## src/rtl/bht_assoc.sv

```systemverilog
// Fully-associative branch target buffer: combinational lookup for the fetch PC+4,
// registered update from execute, true-LRU replacement and saturating statistics.
module bht_assoc #(
  parameter int ADDR_WIDTH       = 10,
  parameter int ENTRIES          = 8,
  parameter int CNT_WIDTH        = 16,
  parameter int ALLOC_TAKEN_ONLY = 1
) (
  input  logic                  clk,
  input  logic                  rst_n,
  input  logic                  flush,
  input  logic [ADDR_WIDTH-1:0] lookup_pc4,
  output logic [ADDR_WIDTH-1:0] pred_pc,
  output logic [1:0]            pred_state,
  output logic                  pred_hit,
  input  logic                  update_en,
  input  logic [ADDR_WIDTH-1:0] update_pc4,
  input  logic [ADDR_WIDTH-1:0] update_target,
  input  logic [1:0]            update_state_old,
  input  logic                  update_taken,
  output logic [CNT_WIDTH-1:0]  stat_updates,
  output logic [CNT_WIDTH-1:0]  stat_mispredicts
);

  localparam int IDX_W = $clog2(ENTRIES);

  logic                  valid  [ENTRIES];
  logic [ADDR_WIDTH-1:0] tag    [ENTRIES];
  logic [ADDR_WIDTH-1:0] target [ENTRIES];
  logic [1:0]            state  [ENTRIES];
  logic [IDX_W-1:0]      age    [ENTRIES];

  logic             lk_hit;
  logic [IDX_W-1:0] lk_idx;
  logic             up_hit;
  logic [IDX_W-1:0] up_idx;
  logic             found_inv;
  logic [IDX_W-1:0] victim_idx;
  logic             do_alloc;
  logic             touch;
  logic [IDX_W-1:0] touch_idx;
  logic [IDX_W-1:0] touch_age;

  // Encoding 01 strong-NT, 00 weak-NT, 10 weak-T, 11 strong-T.
  function automatic logic [1:0] next_ctr(input logic [1:0] s, input logic t);
    case (s)
      2'b01:   return t ? 2'b00 : 2'b01;
      2'b00:   return t ? 2'b10 : 2'b01;
      2'b10:   return t ? 2'b11 : 2'b00;
      default: return t ? 2'b11 : 2'b10;
    endcase
  endfunction

  always_comb begin
    lk_hit = 1'b0;
    lk_idx = '0;
    up_hit = 1'b0;
    up_idx = '0;
    for (int i = 0; i < ENTRIES; i++) begin
      if (valid[i] && tag[i] == lookup_pc4) begin
        lk_hit = 1'b1;
        lk_idx = IDX_W'(i);
      end
      if (valid[i] && tag[i] == update_pc4) begin
        up_hit = 1'b1;
        up_idx = IDX_W'(i);
      end
    end
  end

  assign pred_hit   = lk_hit;
  assign pred_state = lk_hit ? state[lk_idx] : 2'b00;
  assign pred_pc    = (lk_hit && state[lk_idx][1]) ? target[lk_idx] : lookup_pc4;

  // Lowest-index invalid entry first; only a full table falls back to the oldest entry.
  always_comb begin
    found_inv  = 1'b0;
    victim_idx = '0;
    for (int i = ENTRIES - 1; i >= 0; i--) begin
      if (!valid[i]) begin
        found_inv  = 1'b1;
        victim_idx = IDX_W'(i);
      end
    end
    if (!found_inv) begin
      for (int i = 0; i < ENTRIES; i++) begin
        if (age[i] == IDX_W'(ENTRIES - 1)) victim_idx = IDX_W'(i);
      end
    end
  end

  assign do_alloc  = !up_hit && ((ALLOC_TAKEN_ONLY == 0) || update_taken);
  assign touch     = update_en && !flush && (up_hit || do_alloc);
  assign touch_idx = up_hit ? up_idx : victim_idx;
  assign touch_age = age[touch_idx];

  always_ff @(posedge clk or negedge rst_n) begin
    if (!rst_n) begin
      for (int i = 0; i < ENTRIES; i++) begin
        valid[i]  <= 1'b0;
        tag[i]    <= '0;
        target[i] <= '0;
        state[i]  <= 2'b00;
        age[i]    <= IDX_W'(i);
      end
      stat_updates     <= '0;
      stat_mispredicts <= '0;
    end else begin
      if (flush) begin
        for (int i = 0; i < ENTRIES; i++) valid[i] <= 1'b0;
      end else if (update_en) begin
        if (up_hit) begin
          target[up_idx] <= update_target;
          state[up_idx]  <= next_ctr(update_state_old, update_taken);
        end else if (do_alloc) begin
          valid[victim_idx]  <= 1'b1;
          tag[victim_idx]    <= update_pc4;
          target[victim_idx] <= update_target;
          state[victim_idx]  <= next_ctr(2'b00, update_taken);
        end
      end
      if (touch) begin
        for (int i = 0; i < ENTRIES; i++) begin
          if (IDX_W'(i) == touch_idx)  age[i] <= '0;
          else if (age[i] < touch_age) age[i] <= age[i] + IDX_W'(1);
        end
      end
      // Statistics count every strobe, even one swallowed by a flush.
      if (update_en) begin
        if (stat_updates != '1) stat_updates <= stat_updates + CNT_WIDTH'(1);
        if ((update_state_old[1] != update_taken) && (stat_mispredicts != '1))
          stat_mispredicts <= stat_mispredicts + CNT_WIDTH'(1);
      end
    end
  end

endmodule

```

## config.mk

```make
export PLATFORM = ihp-sg13g2
export DESIGN_NAME = bht_assoc
export DESIGN_NICKNAME = d
export VERILOG_FILES = /design/src/rtl/bht_assoc.sv
export SDC_FILE = /design/constraint.sdc
export NUM_CORES = 1
export LEC_CHECK = 0
export BUFFER_PORTS_ARGS = -buffer_cell sg13g2_buf_4
export CAP_MARGIN = 20
export CORE_ASPECT_RATIO = 1.1
export CORE_MARGIN = 20
export CORE_UTILIZATION = 65
export CTS_BUF_LIST = sg13g2_buf_16
export DETAILED_ROUTE_END_ITERATION = 8
export MAX_ROUTING_LAYER = Metal4
export PLACE_DENSITY = 0.86
export SYNTH_ARGS = -nofsm -noshare
export SYNTH_HDL_FRONTEND = slang
export SYNTH_SLANG_ARGS = --single-unit
```

## constraint.sdc

```tcl
create_clock -name clk -period 5 [get_ports clk]
set_clock_uncertainty 0.05 [all_clocks]
set_input_delay 0.5 -clock clk [delete_from_list [all_inputs] [get_ports clk]]
set_output_delay 0.5 -clock clk [all_outputs]
set_load 0.03 [all_outputs]
```

## ihp-sg13g2_excerpts/config.mk

```make
# From ihp-sg13g2/config.mk (excerpt)
# The design's config.mk overrides what is set with ?=.
export DONT_USE_CELLS += \
sg13g2_lgcp_1 \
sg13g2_sighold \
sg13g2_slgcp_1 \
sg13g2_dfrbp_2
export IO_PLACER_V ?= Metal2
export IO_PLACER_H ?= Metal3
export CORE_MARGIN ?= 17.5
export PLACE_DENSITY ?= 0.65
export MIN_ROUTING_LAYER    ?= Metal2
export MAX_ROUTING_LAYER    ?= Metal5
```

## ihp-sg13g2_excerpts/tech.lef

```lef
# From ihp-sg13g2/lef/sg13g2_tech.lef (excerpt)
LAYER Metal2
  TYPE ROUTING ;
  DIRECTION VERTICAL ;
  PITCH 0.48 ;
  WIDTH 0.20 ;
END Metal2
LAYER Metal3
  TYPE ROUTING ;
  DIRECTION HORIZONTAL ;
  PITCH 0.42 ;
  WIDTH 0.20 ;
END Metal3
LAYER Metal4
  TYPE ROUTING ;
  DIRECTION VERTICAL ;
  PITCH 0.48 ;
  WIDTH 0.20 ;
END Metal4
LAYER Metal5
  TYPE ROUTING ;
  DIRECTION HORIZONTAL ;
  PITCH 0.42 ;
  WIDTH 0.20 ;
END Metal5
# From ihp-sg13g2/lef/sg13g2_stdcell.lef (excerpt)
SITE CoreSite
  CLASS CORE ;
  SIZE 0.48 BY 3.78 ;
END CoreSite
```

## ihp-sg13g2_excerpts/setRC.tcl

```tcl
# From ihp-sg13g2/setRC.tcl (excerpt)
# Resistance in kohm and capacitance in pF, per um of wire. Final timing uses extracted values instead.
set_layer_rc -layer Metal2 -resistance 2.53519E-03 -capacitance 1.69121E-04
set_layer_rc -layer Metal3 -resistance 1.54329E-03 -capacitance 1.82832E-04
set_layer_rc -layer Metal4 -resistance 6.31424E-04 -capacitance 1.66454E-04
set_layer_rc -layer Metal5 -resistance 6.84051E-04 -capacitance 8.57431E-05
set_wire_rc -signal -resistance 2.07259E-03 -capacitance 1.73072E-04
set_wire_rc -clock -resistance 2.48603E-03 -capacitance 1.44812E-04
```

## ihp-sg13g2_excerpts/cells.lib

```liberty
/* Excerpt of the cell library that the flow read, with its values unchanged. Cells: for some kinds
   of gate, the type with the most instances after synthesis (run 1). Some cells of the worst setup
   path after synthesis (run 1) are included. Delay tables are given for some arcs of that path. Of
   an arc's conditions, only those that set its delay on the path are kept. Other cells, attributes
   and tables are omitted. */
/* ihp-sg13g2/lib/sg13g2_stdcell_typ_1p20V_25C.lib */
library (sg13g2_stdcell_typ_1p20V_25C) {
  delay_model : table_lookup;
  capacitive_load_unit (1,pf);
  leakage_power_unit : "1pW";
  time_unit : "1ns";
  voltage_unit : "1V";
  input_threshold_pct_fall : 50;
  input_threshold_pct_rise : 50;
  nom_temperature : 25;
  nom_voltage : 1.2;
  output_threshold_pct_fall : 50;
  output_threshold_pct_rise : 50;
  slew_lower_threshold_pct_fall : 20;
  slew_lower_threshold_pct_rise : 20;
  slew_upper_threshold_pct_fall : 80;
  slew_upper_threshold_pct_rise : 80;
  operating_conditions (sg13g2_stdcell_typ_1p20V_25C) {
    process : 1;
    temperature : 25;
    voltage : 1.2;
  }
  lu_table_template (TIMING_DELAY_7x7ds1) {
    variable_1 : input_net_transition;
    variable_2 : total_output_net_capacitance;
  }
  cell (sg13g2_a21oi_1) {
    area : 9.072;
    cell_leakage_power : 114.477;
    pin (Y) {
      direction : "output";
      function : "!((A1*A2)+B1)";
      max_capacitance : 0.3;
    }
    pin (A1) {
      direction : "input";
      capacitance : 0.00301392;
      rise_capacitance : 0.00298592;
      fall_capacitance : 0.00304192;
    }
    pin (A2) {
      direction : "input";
      capacitance : 0.00304949;
      rise_capacitance : 0.00309582;
      fall_capacitance : 0.00300316;
    }
    pin (B1) {
      direction : "input";
      capacitance : 0.00287829;
      rise_capacitance : 0.0029488;
      fall_capacitance : 0.00280779;
    }
  }
  cell (sg13g2_dfrbpq_1) {
    area : 48.9888;
    cell_leakage_power : 510.516;
    pin (Q) {
      direction : "output";
      function : "IQ";
      max_capacitance : 0.3;
    }
    pin (CLK) {
      direction : "input";
      capacitance : 0.00276968;
      rise_capacitance : 0.00296935;
      fall_capacitance : 0.00253673;
    }
    pin (D) {
      direction : "input";
      capacitance : 0.00141962;
      rise_capacitance : 0.00140953;
      fall_capacitance : 0.00142972;
    }
    pin (RESET_B) {
      direction : "input";
      capacitance : 0.00508666;
      rise_capacitance : 0.00509659;
      fall_capacitance : 0.00507838;
    }
    ff (IQ,IQN) {
      clear : "RESET_B'";
      clocked_on : "CLK";
      next_state : "D";
    }
  }
  cell (sg13g2_mux2_1) {
    area : 18.144;
    cell_leakage_power : 246.339;
    pin (X) {
      direction : "output";
      function : "(!S*A0)+(S*A1)";
      max_capacitance : 0.3;
    }
    pin (A0) {
      direction : "input";
      capacitance : 0.00278055;
      rise_capacitance : 0.00282301;
      fall_capacitance : 0.00273808;
    }
    pin (A1) {
      direction : "input";
      capacitance : 0.00288461;
      rise_capacitance : 0.0029269;
      fall_capacitance : 0.00284232;
    }
    pin (S) {
      direction : "input";
      capacitance : 0.00505031;
      rise_capacitance : 0.00509659;
      fall_capacitance : 0.00500403;
    }
  }
  cell (sg13g2_nand2_1) {
    area : 7.2576;
    pin (Y) {
      direction : "output";
      function : "!(A*B)";
      max_capacitance : 0.3;
      timing () {
        related_pin : "B";
        timing_sense : negative_unate;
        timing_type : combinational;
        cell_rise (TIMING_DELAY_7x7ds1) {
          index_1 ("0.0186, 0.0966, 0.174, 0.3294, 0.6408, 1.263, 2.5074");
          index_2 ("0.001, 0.0234, 0.039, 0.0648, 0.108, 0.18, 0.3");
          values ( \
            "0.0264791, 0.090237, 0.133536, 0.204924, 0.324401, 0.523744, 0.855106", \
            "0.0522366, 0.133473, 0.178013, 0.249646, 0.36911, 0.568743, 0.899858", \
            "0.0659379, 0.1681, 0.217453, 0.29175, 0.411651, 0.610547, 0.942475", \
            "0.0840519, 0.222351, 0.284003, 0.369849, 0.497313, 0.699015, 1.03054", \
            "0.106256, 0.301444, 0.384298, 0.495999, 0.649235, 0.869541, 1.20945", \
            "0.131124, 0.403961, 0.522651, 0.673976, 0.877915, 1.15026, 1.53505", \
            "0.154918, 0.530652, 0.699457, 0.919187, 1.20134, 1.57142, 2.06205" \
          );
        }
      }
    }
    pin (A) {
      direction : "input";
      capacitance : 0.00288593;
      rise_capacitance : 0.00292764;
      fall_capacitance : 0.00284422;
    }
    pin (B) {
      direction : "input";
      capacitance : 0.00297812;
      rise_capacitance : 0.00309603;
      fall_capacitance : 0.0028602;
    }
  }
  cell (sg13g2_nor2_1) {
    area : 7.2576;
    cell_leakage_power : 82.9235;
    pin (Y) {
      direction : "output";
      function : "!(A+B)";
      max_capacitance : 0.3;
    }
    pin (A) {
      direction : "input";
      capacitance : 0.00304068;
      rise_capacitance : 0.00301218;
      fall_capacitance : 0.00306918;
    }
    pin (B) {
      direction : "input";
      capacitance : 0.00291906;
      rise_capacitance : 0.00299277;
      fall_capacitance : 0.00284534;
    }
  }
  cell (sg13g2_xnor2_1) {
    area : 14.5152;
    cell_leakage_power : 194.767;
    pin (Y) {
      direction : "output";
      function : "!(A^B)";
      max_capacitance : 0.3;
      timing () {
        related_pin : "B";
        timing_sense : positive_unate;
        timing_type : combinational;
        when : "A";
        cell_rise (TIMING_DELAY_7x7ds1) {
          index_1 ("0.0186, 0.0966, 0.174, 0.3294, 0.6408, 1.263, 2.5074");
          index_2 ("0.001, 0.0234, 0.039, 0.0648, 0.108, 0.18, 0.3");
          values ( \
            "0.0680719, 0.134896, 0.177704, 0.248856, 0.36832, 0.567506, 0.899342", \
            "0.100331, 0.168662, 0.211868, 0.283028, 0.402285, 0.601294, 0.933372", \
            "0.121679, 0.190904, 0.234317, 0.305513, 0.424818, 0.623668, 0.955764", \
            "0.151833, 0.223555, 0.266759, 0.337825, 0.457747, 0.656362, 0.988317", \
            "0.193827, 0.272249, 0.315637, 0.386263, 0.505466, 0.704191, 1.03646", \
            "0.248798, 0.339586, 0.384086, 0.45566, 0.573466, 0.77121, 1.1025", \
            "0.320612, 0.432492, 0.480335, 0.552726, 0.672576, 0.87284, 1.20327" \
          );
        }
      }
    }
    pin (A) {
      direction : "input";
      capacitance : 0.00562179;
      rise_capacitance : 0.00565498;
      fall_capacitance : 0.0055886;
    }
    pin (B) {
      direction : "input";
      capacitance : 0.00508831;
      rise_capacitance : 0.00510961;
      fall_capacitance : 0.00506701;
    }
  }
}
```

# After elaboration in Yosys (flattened, before gate mapping)
# Cells that the tools add are included.
[word_totals] ff_bits=240 in_bits=37 elab_cells=276
[op_classes] n_addsub=10 order_cmp=14 eq_ne=37 mux=114 bitwise=7 reduce_logical=52
[ops] cell="$bwmux W80" count=3
[ops] cell="$eq A10 B10 Y1" count=16
[ops] cell="$mux W80" count=2
[ops] cell="$mux W3" count=48
[ops] cell="$demux W10 S3" count=2
[ops] cell="$mux W10" count=5
[ops] cell="$add A16 B1 Y16 const B" count=2
[ops] cell="$bwmux W16" count=2
[ops] cell="$mux W16" count=2
[ops] cell="$mux W8" count=4
[ops] cell="$ne A16 B16 Y1 const B" count=2
[ops] cell="$bmux W10 S3" count=1
[ops] cell="$mux W1" count=29
[ops] cell="$add A3 B1 Y3 const B" count=8
[ops] cell="$eq A3 B3 Y1 const B" count=8
[ops] cell="$lt A3 B3 Y1" count=8
[ops] cell="$logic_and A1 B1 Y1" count=23
[ops] cell="$reduce_bool A2 Y1" count=11
[ops] cell="$mux W2" count=10
[ops] cell="$reduce_and A2 Y1" count=10
[ops] cell="$ge A4 B4 Y1 const B" count=4
[ops] cell="$not A3 Y4" count=4
[ops] cell="$demux W2 S3" count=2
[ops] cell="$eq A3 B3 Y1 const A" count=4
[ops] cell="19 further kinds" count=24

# Logic depth before layout (Yosys ltp)
# Gate-level depths: netlist (run 1).
[depth] ltp_word=27 mapped_depth=19

# Worst setup path after synthesis (run 1)
# OpenSTA, ideal clock, no wires.
[synth_timing] kind="input port to output port" start="input lookup_pc4[0]" end="output pred_pc[0]" t_arrival_ns=2.318 path_slack_ns=2.132 stages=16 cell_sequence="buf_4 -> xnor2_1 -> nand4_1 -> nor3_1 -> nand2b_1 -> a21oi_1 -> nor2_1 -> nor2_1 -> nor2_1 -> buf_2 -> mux2_1 -> mux2_1 -> mux2_1 -> nand2_1 -> buf_4 -> mux2_1"
[synth_between] elab_chain_cells=15 elab_cells_between_ends=40 classes_between="eq/ne: 8; mux: 22; bitwise: 1; reduce/logical: 9"
[synth_rtl] item="start, declared" line="12" source="input logic [ADDR_WIDTH-1:0] lookup_pc4,"
[synth_rtl] item="$eq A10 B10 Y1" line="60" source="if (valid[i] && tag[i] == lookup_pc4) begin"
[synth_rtl] item="$logic_and A1 B1 Y1" line="60"
[synth_rtl] item="$mux W1" line="60"
[synth_rtl] item="$mux W3 (6 in series)" line="60"
[synth_rtl] item="$not A3 Y4 (not written as such)" line="73" source="assign pred_pc = (lk_hit && state[lk_idx][1]) ? target[lk_idx] : lookup_pc4;"
[synth_rtl] item="$bmux W2 S3" line="73"
[synth_rtl] item="$mux W2 (not written as such) (2 in series)" line="73"
[synth_rtl] item="$logic_and A1 B1 Y1" line="73"
[synth_rtl] item="$mux W10 *" line="73"
[synth_rtl] item="end, declared" line="13" source="output logic [ADDR_WIDTH-1:0] pred_pc,"
# Every way passes the cells marked *; elsewhere a longest branch is shown, timed or not. The select of a mux whose other input is x is not followed.

# Final worst setup path (run 1)
[layout_timing] start="input lookup_pc4[7]" end="output pred_pc[7]"
# Same word-level chain as after synthesis.

# Cells and area after synthesis (run 1), for the excerpt's cell types
[synth_cells_by_type] cell="dfrbpq_1" count=240 total_area_um2=11757.3
[synth_cells_by_type] cell="mux2_1" count=215 total_area_um2=3901.0
[synth_cells_by_type] cell="xnor2_1" count=177 total_area_um2=2569.2
[synth_cells_by_type] cell="a21oi_1" count=103 total_area_um2=934.4
[synth_cells_by_type] cell="nor2_1" count=83 total_area_um2=602.4
[synth_cells_by_type] cell="nand2_1" count=80 total_area_um2=580.6
[synth_cells_by_type] cell="other types (34)" count=622 total_area_um2=6665.4
[synth_cells_by_type] cell="all cells" count=1520 total_area_um2=27010.3

# Worst setup path after synthesis (run 1), arc by arc
# OpenSTA, ideal clock, no wires.
[synth_launch] kind="input port to output port" input_arrival_ns=0.5000
[synth_path_arcs] cell="buf_4" pins="A -> X" edges="rise -> rise" in_slew_ns=0.0000 load_pF=0.0438 arc_delay_ns=0.0957 out_arrival_ns=0.5957
[synth_path_arcs] cell="xnor2_1" pins="B -> Y" edges="rise -> rise" in_slew_ns=0.0592 load_pF=0.0031 arc_delay_ns=0.0913 out_arrival_ns=0.6870
[synth_path_arcs] cell="nand4_1" pins="D -> Y" edges="rise -> fall" in_slew_ns=0.0626 load_pF=0.0030 arc_delay_ns=0.1140 out_arrival_ns=0.8010
[synth_path_arcs] cell="nor3_1" pins="A -> Y" edges="fall -> rise" in_slew_ns=0.0770 load_pF=0.0087 arc_delay_ns=0.1646 out_arrival_ns=0.9656
[synth_path_arcs] cell="nand2b_1" pins="A_N -> Y" edges="rise -> rise" in_slew_ns=0.1522 load_pF=0.0031 arc_delay_ns=0.1068 out_arrival_ns=1.0724
[synth_path_arcs] cell="a21oi_1" pins="A2 -> Y" edges="rise -> fall" in_slew_ns=0.0307 load_pF=0.0028 arc_delay_ns=0.0561 out_arrival_ns=1.1285
[synth_path_arcs] cell="nor2_1" pins="B -> Y" edges="fall -> rise" in_slew_ns=0.0451 load_pF=0.0030 arc_delay_ns=0.0554 out_arrival_ns=1.1839
[synth_path_arcs] cell="nor2_1" pins="B -> Y" edges="rise -> fall" in_slew_ns=0.0486 load_pF=0.0028 arc_delay_ns=0.0352 out_arrival_ns=1.2190
[synth_path_arcs] cell="nor2_1" pins="B -> Y" edges="fall -> rise" in_slew_ns=0.0393 load_pF=0.0129 arc_delay_ns=0.1134 out_arrival_ns=1.3324
[synth_path_arcs] cell="buf_2" pins="A -> X" edges="rise -> rise" in_slew_ns=0.1249 load_pF=0.0387 arc_delay_ns=0.1615 out_arrival_ns=1.4939
[synth_path_arcs] cell="mux2_1" pins="S -> X" edges="rise -> fall" in_slew_ns=0.0900 load_pF=0.0028 arc_delay_ns=0.1746 out_arrival_ns=1.6685
[synth_path_arcs] cell="mux2_1" pins="A1 -> X" edges="fall -> fall" in_slew_ns=0.0350 load_pF=0.0028 arc_delay_ns=0.1098 out_arrival_ns=1.7783
[synth_path_arcs] cell="mux2_1" pins="A1 -> X" edges="fall -> fall" in_slew_ns=0.0351 load_pF=0.0029 arc_delay_ns=0.1099 out_arrival_ns=1.8882
[synth_path_arcs] cell="nand2_1" pins="B -> Y" edges="fall -> rise" in_slew_ns=0.0352 load_pF=0.0090 arc_delay_ns=0.0559 out_arrival_ns=1.9441
[synth_path_arcs] cell="buf_4" pins="A -> X" edges="rise -> rise" in_slew_ns=0.0630 load_pF=0.0488 arc_delay_ns=0.1340 out_arrival_ns=2.0781
[synth_path_arcs] cell="mux2_1" pins="S -> X" edges="rise -> fall" in_slew_ns=0.0656 load_pF=0.0300 arc_delay_ns=0.2401 out_arrival_ns=2.3182
[synth_capture] t_arrival_ns=2.3182 required_time_ns=4.4500 path_slack_ns=2.1318

==> results of run 1 <==
[cells by family after synthesis]
family	count (synthesis)
DFF	240
buffers and inverters	210
AOI/OAI and AO/OA	211
muxes	217
xor gates and xnor gates	192
and+or+nand+nor	450
[Yosys cell counts]
master / instances
a21oi_1: 103
or3_1: 4
or2_1: 12
nor4_2: 2
nor3_1: 41
nand3_1: 49
a21oi_2: 5
a221oi_1: 7
nor3_2: 2
inv_1: 37
nand2_1: 80
xor2_1: 15
nand2b_2: 1
inv_2: 1
mux2_1: 215
o21ai_1: 62
nand2b_1: 24
nor2b_2: 1
buf_4: 19
buf_1: 77
nor2b_1: 42
or4_1: 10
a21o_1: 15
nor2_2: 1
nand2_2: 2
nand4_1: 52
mux4_1: 2
and2_1: 19
a21o_2: 1
buf_8: 21
nor2_1: 83
nor4_1: 9
buf_16: 8
and4_1: 6
nand3b_1: 3
a22oi_1: 18
dfrbpq_1: 240
buf_2: 47
xnor2_1: 177
and3_1: 7
[cells in the final DEF (no fill, tap or decap), types with 7 or more instances in the layout]
cell type	Yosys	final
a21o_1	15	15
a21oi_1	103	103
a221oi_1	7	7
a22oi_1	18	18
and2_1	19	19
and3_1	7	7
buf_1	77	129
buf_16	8	41
buf_4	19	81
dfrbpq_1	240	240
inv_1	37	37
mux2_1	215	215
nand2_1	80	80
nand2b_1	24	24
nand3_1	49	49
nand4_1	52	52
nor2_1	83	83
nor2b_1	42	42
nor3_1	41	41
nor4_1	9	9
o21ai_1	62	62
or2_1	12	12
or4_1	10	10
xnor2_1	177	177
xor2_1	15	15
[final timing paths]
check	endpoint	slack, ns	depth (start not counted)
max	pred_pc[7]	1.08	17
min	stat_mispredicts[11]$_DFFE_PN0P_	0.24	1
max reg2reg	target[72]$_DFFE_PN0P_	1.93	13
min reg2reg	stat_mispredicts[11]$_DFFE_PN0P_	0.24	1
max in group asynchronous	target[53]$_DFFE_PN0P_	3.27	6
min in group asynchronous	stat_updates[4]$_DFFE_PN0P_	0.60	2
[metrics by stage]
| stage | hold slack (ns) | power, W | worst slack, ns | area, um2 | instances |
|---|---|---|---|---|---|
| global placement | 0.223 | 0.00359 | 1.30 | 27000 | 1558 |
| global route | 0.260 | 0.00553 | 0.956 | 28900 | 1599 |
| CTS | 0.242 | 0.00539 | 1.19 | 28900 | 1599 |
| finish | 0.243 | 0.00540 | 1.08 | 28900 | 1599 |
| floorplan | 0.212 | 0.00344 | 2.13 | 27000 | 1520 |
| detailed placement | 0.228 | 0.00362 | 1.21 | 27000 | 1558 |
[sequential cells by signal (all words and copies together) (netlist names)]
name,flops
target,80
stat_mispredicts,16
state,16
tag,80
age,24
valid,8
stat_updates,16
[cell type report]
cell class,count,area share (%)
Multi-Input combinational cell,1070,44.8
Sequential cell,240,40.7
Timing Repair Buffer,210,7.32
Clock buffer,41,6.44
Inverter,38,0.723
[critical path, stage by stage]
cell     delay, ns
buf_4         0.08
buf_1         0.31
xnor2_1       0.17
nand4_1       0.15
nor3_1        0.29
a21oi_1       0.09
nor2_1        0.08
nor2_1        0.05
nor2_1        0.26
buf_1         0.28
mux2_1        0.22
mux2_1        0.12
mux2_1        0.13
nand2_1       0.11
buf_1         0.22
mux2_1        0.21
buf_4         0.10
[per-layer routing]
| layer | wire, um | track usage, % |
|---|---|---|
| Metal2 | 26800 | 29.5 |
| Metal3 | 23800 | 18.5 |
| Metal4 | 3630 | 0.495 |
| Metal5 | 0 | - |
[power breakdown]
group          internal (W)  switching [W]
Sequential          0.00284       0.000135
Clock               0.00119       0.000588
Combinational      0.000288       0.000351
==> impl_metrics.yaml, run 1 <==
cells_and_area:
  areaGrowthSynthToFinish_pct: 6.86
  fin_util_pct: 71.6
  fillCellCount: 1673
  drive_gt1_share_pct: 8.63
  antenna_cells: 0
  seq_area_um2: 11800
  nNetsFinal: 1636
  multi_input_area_um2: 12900
synthesis:
  syn_inst: 1520
  yosys_register_bits: 240
  avgSynthCellArea_um2: 17.8
  synthMuxAreaShare_pct: 14.7
  synth_top_area_share_pct: 43.5
  yosysUniqueCellTypes: 40
  synth_top_area_cell: "dfrbpq_1"
  yosysSeqAreaShare_pct: 43.5
  synth_comb_area_leader: "simple AND/OR/NAND/NOR gates"
  synthTopCellsByArea: "dfrbpq_1 (44%), mux2_1 (14%), xnor2_1 (9.5%), a21oi_1 (3.5%), nor2_1 (2.2%)"
  yosys_warnings: 1
  synth_xor_area_share_pct: 10.3
  netlist_area_um2: 27000
  synth-compound-area-share_pct: 7.67
  synth-simple-area-share_pct: 15.1
  synth_nets: 1557
timing:
  clock.fmax_mhz: 255
  finalSetupViolCount: 0
  drv_slew: 0
  tns_ns: 0
  slew_headroom_pct: 78.5
  post-route-period-util_pct: 78.4
  rsz0062_at_grt: "no"
  tightest_slew_ns: 0.538
  fin_crit_ns: 3.92
  drv_fanout: 0
  hold_viol: 0
grt:
  grt_pass1_vias: 11500
  overflow: 0
  grt_pass1_wl_um: 83100
  grt_usage_pct: 16.4
  antenna_found_initial: 0
  grt_max_degree: 9
floorplan:
  fp.dieArea_um2: 59500
  tapCellCount: 0
  core-area_um2: 40300
  fp-row-count: 55
  dieHeight_um: 254
  start_util_pct: 67.0
  ioPinCount: 82
  die_w_um: 234
clock_tree:
  clk_latency_ns: 0.26
  cts_root_buf: "buf_16"
  cts_setup_buffers: 0
  clk_pin_slew_ns: 0.02
  numCtsBuffers: 39
  clock-sinks: 240
  cts_buffer_depth: 3
  post_cts_resized: 0
  cts_tree: "built"
  h-tree-depth: 3
  ctsHoldBuffers: 0
drt:
  vias: 11600
  post-route-drc-count: 0
  postRouteWirelength_um: 54300
  antenna_left: 0
  first_pass_iters: 5
  viasPerCell: 7.28
  drt_iter0_markers: 872
  avgRoutedWirePerCell_um: 33.9
worst_setup_path:
  cp.required_ns: 4.45
  crit_path_max_fanout: 8
  r2r_start: "tag[55]$_DFFE_PN0P_"
  worstPathArrival_ns: 3.37
  crit_start: "lookup_pc4[7]"
  worst-setup-path-type: "primary input to output pin"
  crit_path_end_kind: "output pin"
  start_kind: "primary input"
hold_path:
  holdCritPathClass: "register to register"
  holdCritStartpoint: "stat_mispredicts[11]$_DFFE_PN0P_"
pwr:
  peakVddDrop_uv: 3320
  leakagePower_nw: 936
  p_per_area_nw_per_um2: 187
status:
  run_status: "completed"
place:
  portBuffers: 81
  place_congestion: 0.681
  hpwl_um: 40700
job:
  drv_cap: 0
(Power assumes the default switching activity.)
==> run 2, diff against run 1 <==
CORE_UTILIZATION = 62   (was 65)
PLACE_DENSITY = 0.83   (was 0.86)
clock period = 3.75 ns   (was 5 ns; I/O delays follow)
==> impl_metrics.yaml, run 2 (same netlist as run 1, synthesis figures left out) <==
drt:
  first_pass_iters: 4
  avgRoutedWirePerCell_um: 33.4
  wl_metal2_um: 27000
  antenna_left: 0
  drt_iter0_markers: 897
  vias: 11600
  wl_metal4_um: 3280
  wl_metal3_um: 23200
  post-route-drc-count: 0
  postRouteWirelength_um: 53400
  viasPerCell: 7.24
grt:
  busiest_layer: "Metal2"
  antenna_found_initial: 0
  grt_pass1_wl_um: 81800
  grt_usage_pct: 15.7
  use_metal3_pct: 17.1
  grt_max_degree: 9
  grt_use_metal4_pct: 0.558
  grt_pass1_vias: 11400
  grt_use_metal2_pct: 29.0
  overflow: 0
floorplan:
  ioPinCount: 82
  core-area_um2: 42800
  dieHeight_um: 259
  die_w_um: 239
  tapCellCount: 0
  fp-row-count: 57
  start_util_pct: 63.1
  fp.dieArea_um2: 61900
cells_and_area:
  fillCellCount: 1957
  antenna_cells: 0
  drive_gt1_share_pct: 9.06
  areaGrowthSynthToFinish_pct: 6.93
  nNetsFinal: 1637
  mostFrequentLayoutCell: "dfrbpq_1"
  top_regs: "tag x80, target x80, age x24"
  final_cell_mix: "dfrbpq_1 (240), mux2_1 (215), xnor2_1 (177), buf_1 (123), a21oi_1 (103)"
timing:
  hold_slack_ns: 0.238
  post-route-period-util_pct: 89.2
  rsz0062_at_grt: "no"
  drv_fanout: 0
  hold_viol: 0
  clock.fmax_mhz: 299
  tightest_slew_ns: 0.567
  finalSetupViolCount: 0
  drv_slew: 0
  tns_ns: 0
  fin_crit_ns: 3.35
  slew_headroom_pct: 77.4
worst_setup_path:
  cp_cell_sequence: "buf_4 > buf_1 > xnor2_1 > nand4_1 > nor3_1 > a21oi_1 > nor2_1 > nor2_1 > nor2_1 > buf_1 > buf_1 > buf_1 > mux2_1 > o21ai_1 > mux2_1 > buf_4"
  cp.required_ns: 3.32
  crit_path_end_kind: "output pin"
  worst-r2r-setup-slack_ns: 0.84
  crit_path_max_fanout: 8
  start_kind: "primary input"
  worst-setup-path-type: "primary input to output pin"
  max_stage_delay_ns: 0.24
  worstPathArrival_ns: 2.92
  slowest_stage: "nor2_1"
  crit_top_cell: "buf_1"
clock_tree:
  cts_tree: "built"
  cts_buffer_depth: 3
  clk_pin_slew_ns: 0.02
  cts_setup_buffers: 0
  cts_root_buf: "buf_16"
  ctsHoldBuffers: 0
  post_cts_resized: 0
  h-tree-depth: 3
  clock-sinks: 240
  clk_latency_ns: 0.26
  numCtsBuffers: 39
hold_path:
  holdCritPathClass: "register to register"
job:
  drv_cap: 0
place:
  portBuffers: 81
  place_congestion: 0.697
  hpwl_um: 41000
status:
  run_status: "completed"
pwr:
  leakagePower_nw: 1070
  finalPower_w: 0.00719
  p_per_area_nw_per_um2: 249
  peakVddDrop_uv: 4710
[run 2: cell types whose count changed in the layout (fill, tap and decap cells not counted)]
| cell | previous run | this run |
|---|---|---|
| buf_2 | 0 | 7 |
| buf_1 | 129 | 123 |
[run 2: report_power, final]
group / internal (W) / switching (W)
Combinational: 0.000384 / 0.000470
Clock: 0.00159 / 0.000778
Sequential: 0.00379 / 0.000178
Total: 0.00576 / 0.00143
[run 2: path summary, 6_finish.rpt]
check / start / to / cells past startpoint
max reg2reg: tag[33]$_DFFE_PN0P_ / age[21]$_DFFE_PN0P_ / 14
min reg2reg: state[15]$_DFFE_PN0P_ / state[15]$_DFFE_PN0P_ / 2
max in group asynchronous: rst_n / tag[1]$_DFFE_PN0P_ / 5
min in group asynchronous: rst_n / target[14]$_DFFE_PN0P_ / 1
min: state[15]$_DFFE_PN0P_ / state[15]$_DFFE_PN0P_ / 2
max: lookup_pc4[7] / pred_pc[0] / 16
[run 2: layer usage]
layer	vias to the layer above	part of all wire [%]
Metal2	5504	51
Metal4	0	6.1
Metal1	5544	-
Metal5	-	0
Metal3	528	43
[run 2: cell type report]
class / count / area (um2) / area share (%)
Multi-Input combinational cell: 1070 / 12900 / 44.8
Sequential cell: 240 / 11800 / 40.7
Timing Repair Buffer: 211 / 2130 / 7.38
Clock buffer: 41 / 1860 / 6.44
Inverter: 38 / 209 / 0.722
[run 2: per-stage QoR]
step                worst slack (ns)  instances  util (%)  cell area, um2
detailed placement             0.518       1559      63.1           27000
global route                   0.297       1600      67.5           28900
finish                         0.403       1600      67.5           28900
CTS                            0.486       1600      67.5           28900
floorplan                       1.13       1520         -           27000
global placement               0.566       1559      63.1           27000
[run 2: critical path, delay by kind of cell]
kind / cells / cell delay [ns]
XOR/XNOR: 1 / 0.14
multiplexers: 2 / 0.40
AO/OA/AOI/OAI: 2 / 0.29
buffers and inverters: 6 / 1.02
AND/OR/NAND/NOR: 5 / 0.69
==> run 3, diff against run 2 <==
CORE_MARGIN = not set   (was 20)
SLEW_MARGIN = 20   (was not set)
==> impl_metrics.yaml, run 3 (same netlist as run 1, synthesis figures left out) <==
worst_setup_path:
  worstPathArrival_ns: 3.00
  critPathTopFamily: "buffers and inverters"
  critPathBufInv: 5
  cp_cell_sequence: "buf_4 > buf_1 > xnor2_1 > nand4_1 > nor3_1 > a21oi_1 > nor2_1 > nor2_1 > nor2_1 > buf_1 > mux2_1 > mux2_1 > mux2_1 > nand2_1 > buf_1 > mux2_1 > buf_4"
  cp.required_ns: 3.32
  max_stage_delay_ns: 0.27
  crit_top_cell: "mux2_1"
  worst-r2r-setup-slack_ns: 0.97
  crit_path_max_fanout: 8
  start_kind: "primary input"
  slowest_stage: "buf_1"
  worst-setup-path-type: "primary input to output pin"
  worstRegToRegCells: 10
  r2r_start: "tag[0]$_DFFE_PN0P_"
  crit_path_end_kind: "output pin"
  rr_endpoint: "tag[2]$_DFFE_PN0P_"
hold_path:
  holdCritPathClass: "register to register"
  worstHoldPathCells: 2
  holdCritStartpoint: "state[15]$_DFFE_PN0P_"
  min_to: "state[15]$_DFFE_PN0P_"
clock_tree:
  post_cts_resized: 0
  h-tree-depth: 3
  clk_latency_ns: 0.26
  cts_tree: "built"
  cts_buffer_depth: 3
  clk_pin_slew_ns: 0.02
  ctsHoldBuffers: 0
  cts_setup_buffers: 0
  numCtsBuffers: 39
  clock-sinks: 240
  cts_root_buf: "buf_16"
grt:
  grt_max_degree: 9
  grt_pass1_wl_um: 81600
  grt_pass1_vias: 11400
  grt_usage_pct: 16.1
  antenna_found_initial: 0
  overflow: 0
drt:
  viasPerCell: 7.13
  antenna_left: 0
  first_pass_iters: 4
  post-route-drc-count: 0
  drt_iter0_markers: 918
  vias: 11400
  avgRoutedWirePerCell_um: 33.3
  postRouteWirelength_um: 53200
cells_and_area:
  antenna_cells: 0
  drive_gt1_share_pct: 9.31
  areaGrowthSynthToFinish_pct: 7.05
  final_cell_mix: "dfrbpq_1 (240), mux2_1 (215), xnor2_1 (177), buf_1 (119), a21oi_1 (103)"
  fin_util_pct: 67.5
  nNetsFinal: 1637
  mostFrequentLayoutCell: "dfrbpq_1"
  top_regs: "tag x80, target x80, age x24"
pwr:
  seqPwrFrac_pct: 55.3
  pwr-share-comb_pct: 11.7
  p_int_w: 0.00576
  p_clk_share_pct: 33.0
  switching_share_pct: 19.7
  peakVddDrop_uv: 13000
  p_per_area_nw_per_um2: 248
  leakagePower_nw: 1080
  p_switching_w: 0.00141
floorplan:
  start_util_pct: 63.1
  dieHeight_um: 254
  core-area_um2: 42800
  tapCellCount: 0
  fp-row-count: 57
  ioPinCount: 82
  fp.dieArea_um2: 59400
  die_w_um: 234
timing:
  hold_viol: 0
  fin_crit_ns: 3.42
  finalSetupViolCount: 0
  drv_slew: 0
  rsz0062_at_grt: "no"
  tightest_slew_ns: 0.533
  clock.fmax_mhz: 292
  post-route-period-util_pct: 91.3
  slew_headroom_pct: 78.7
  drv_fanout: 0
  tns_ns: 0
status:
  run_status: "completed"
place:
  portBuffers: 81
  hpwl_um: 41100
  place_congestion: 0.672
job:
  drv_cap: 0
==> run 3: cell count changes in the layout (fill, tap and decap cells not counted) <==
cell,delta
buf_1,-4
buf_4,+2
buf_2,+1
buf_8,+1
==> run 3: layer usage <==
| metal | vias to the layer above | routed length (um) | GRT usage [%] |
|---|---|---|---|
| Metal5 | - | 0 | - |
| Metal2 | 5366 | 26500 | 29.2 |
| Metal1 | 5543 | - | - |
| Metal4 | 0 | 3320 | 0.572 |
| Metal3 | 493 | 23400 | 17.9 |
==> run 3: worst max-delay path by stage <==
stage	end	cells after the start	start	slack, ns
after floorplan	pred_pc[0]	16	lookup_pc4[0]	1.13
after global placement	pred_pc[4]	17	lookup_pc4[3]	0.56
after detailed placement	pred_pc[4]	17	lookup_pc4[7]	0.41
after CTS	pred_pc[4]	16	tag[55]$_DFFE_PN0P_	0.37
after global routing	pred_pc[4]	17	lookup_pc4[3]	0.13
final	pred_pc[4]	17	lookup_pc4[3]	0.33
==> run 3: layout make-up <==
class	count	area, um2
clock buffer	41	1860
inverter	38	209
timing repair buffer	211	2160
sequential	240	11800
multi-input combinational	1070	12900
fill	1884	13900
==> run 3: metrics by stage <==
stage	worst slack [ns]	std cells	cell area (um2)	power [W]	hold slack, ns
CTS	0.367	1600	28900	0.00717	0.234
finish	0.328	1600	28900	0.00718	0.235
global route	0.130	1600	28900	0.00736	0.245
detailed placement	0.414	1559	27100	0.00482	0.228
floorplan	1.13	1520	27000	0.00458	0.212
global placement	0.555	1559	27100	0.00479	0.224
==> run 3: power groups by stage <==
stage / Sequential, W / Combinational (W) / Clock, W
floorplan: 0.00395 / 0.000626 / 0
global placement: 0.00398 / 0.000807 / 0
detailed placement: 0.00399 / 0.000829 / 0
CTS: 0.00396 / 0.000835 / 0.00237
global route: 0.00399 / 0.000909 / 0.00246
finish: 0.00397 / 0.000841 / 0.00237
==> run 3: tightest hold or removal path, cell delays in order (launching register included) <==
cell and delay, ns:
dfrbpq_1 0.17, nand2_1 0.04, o21ai_1 0.04
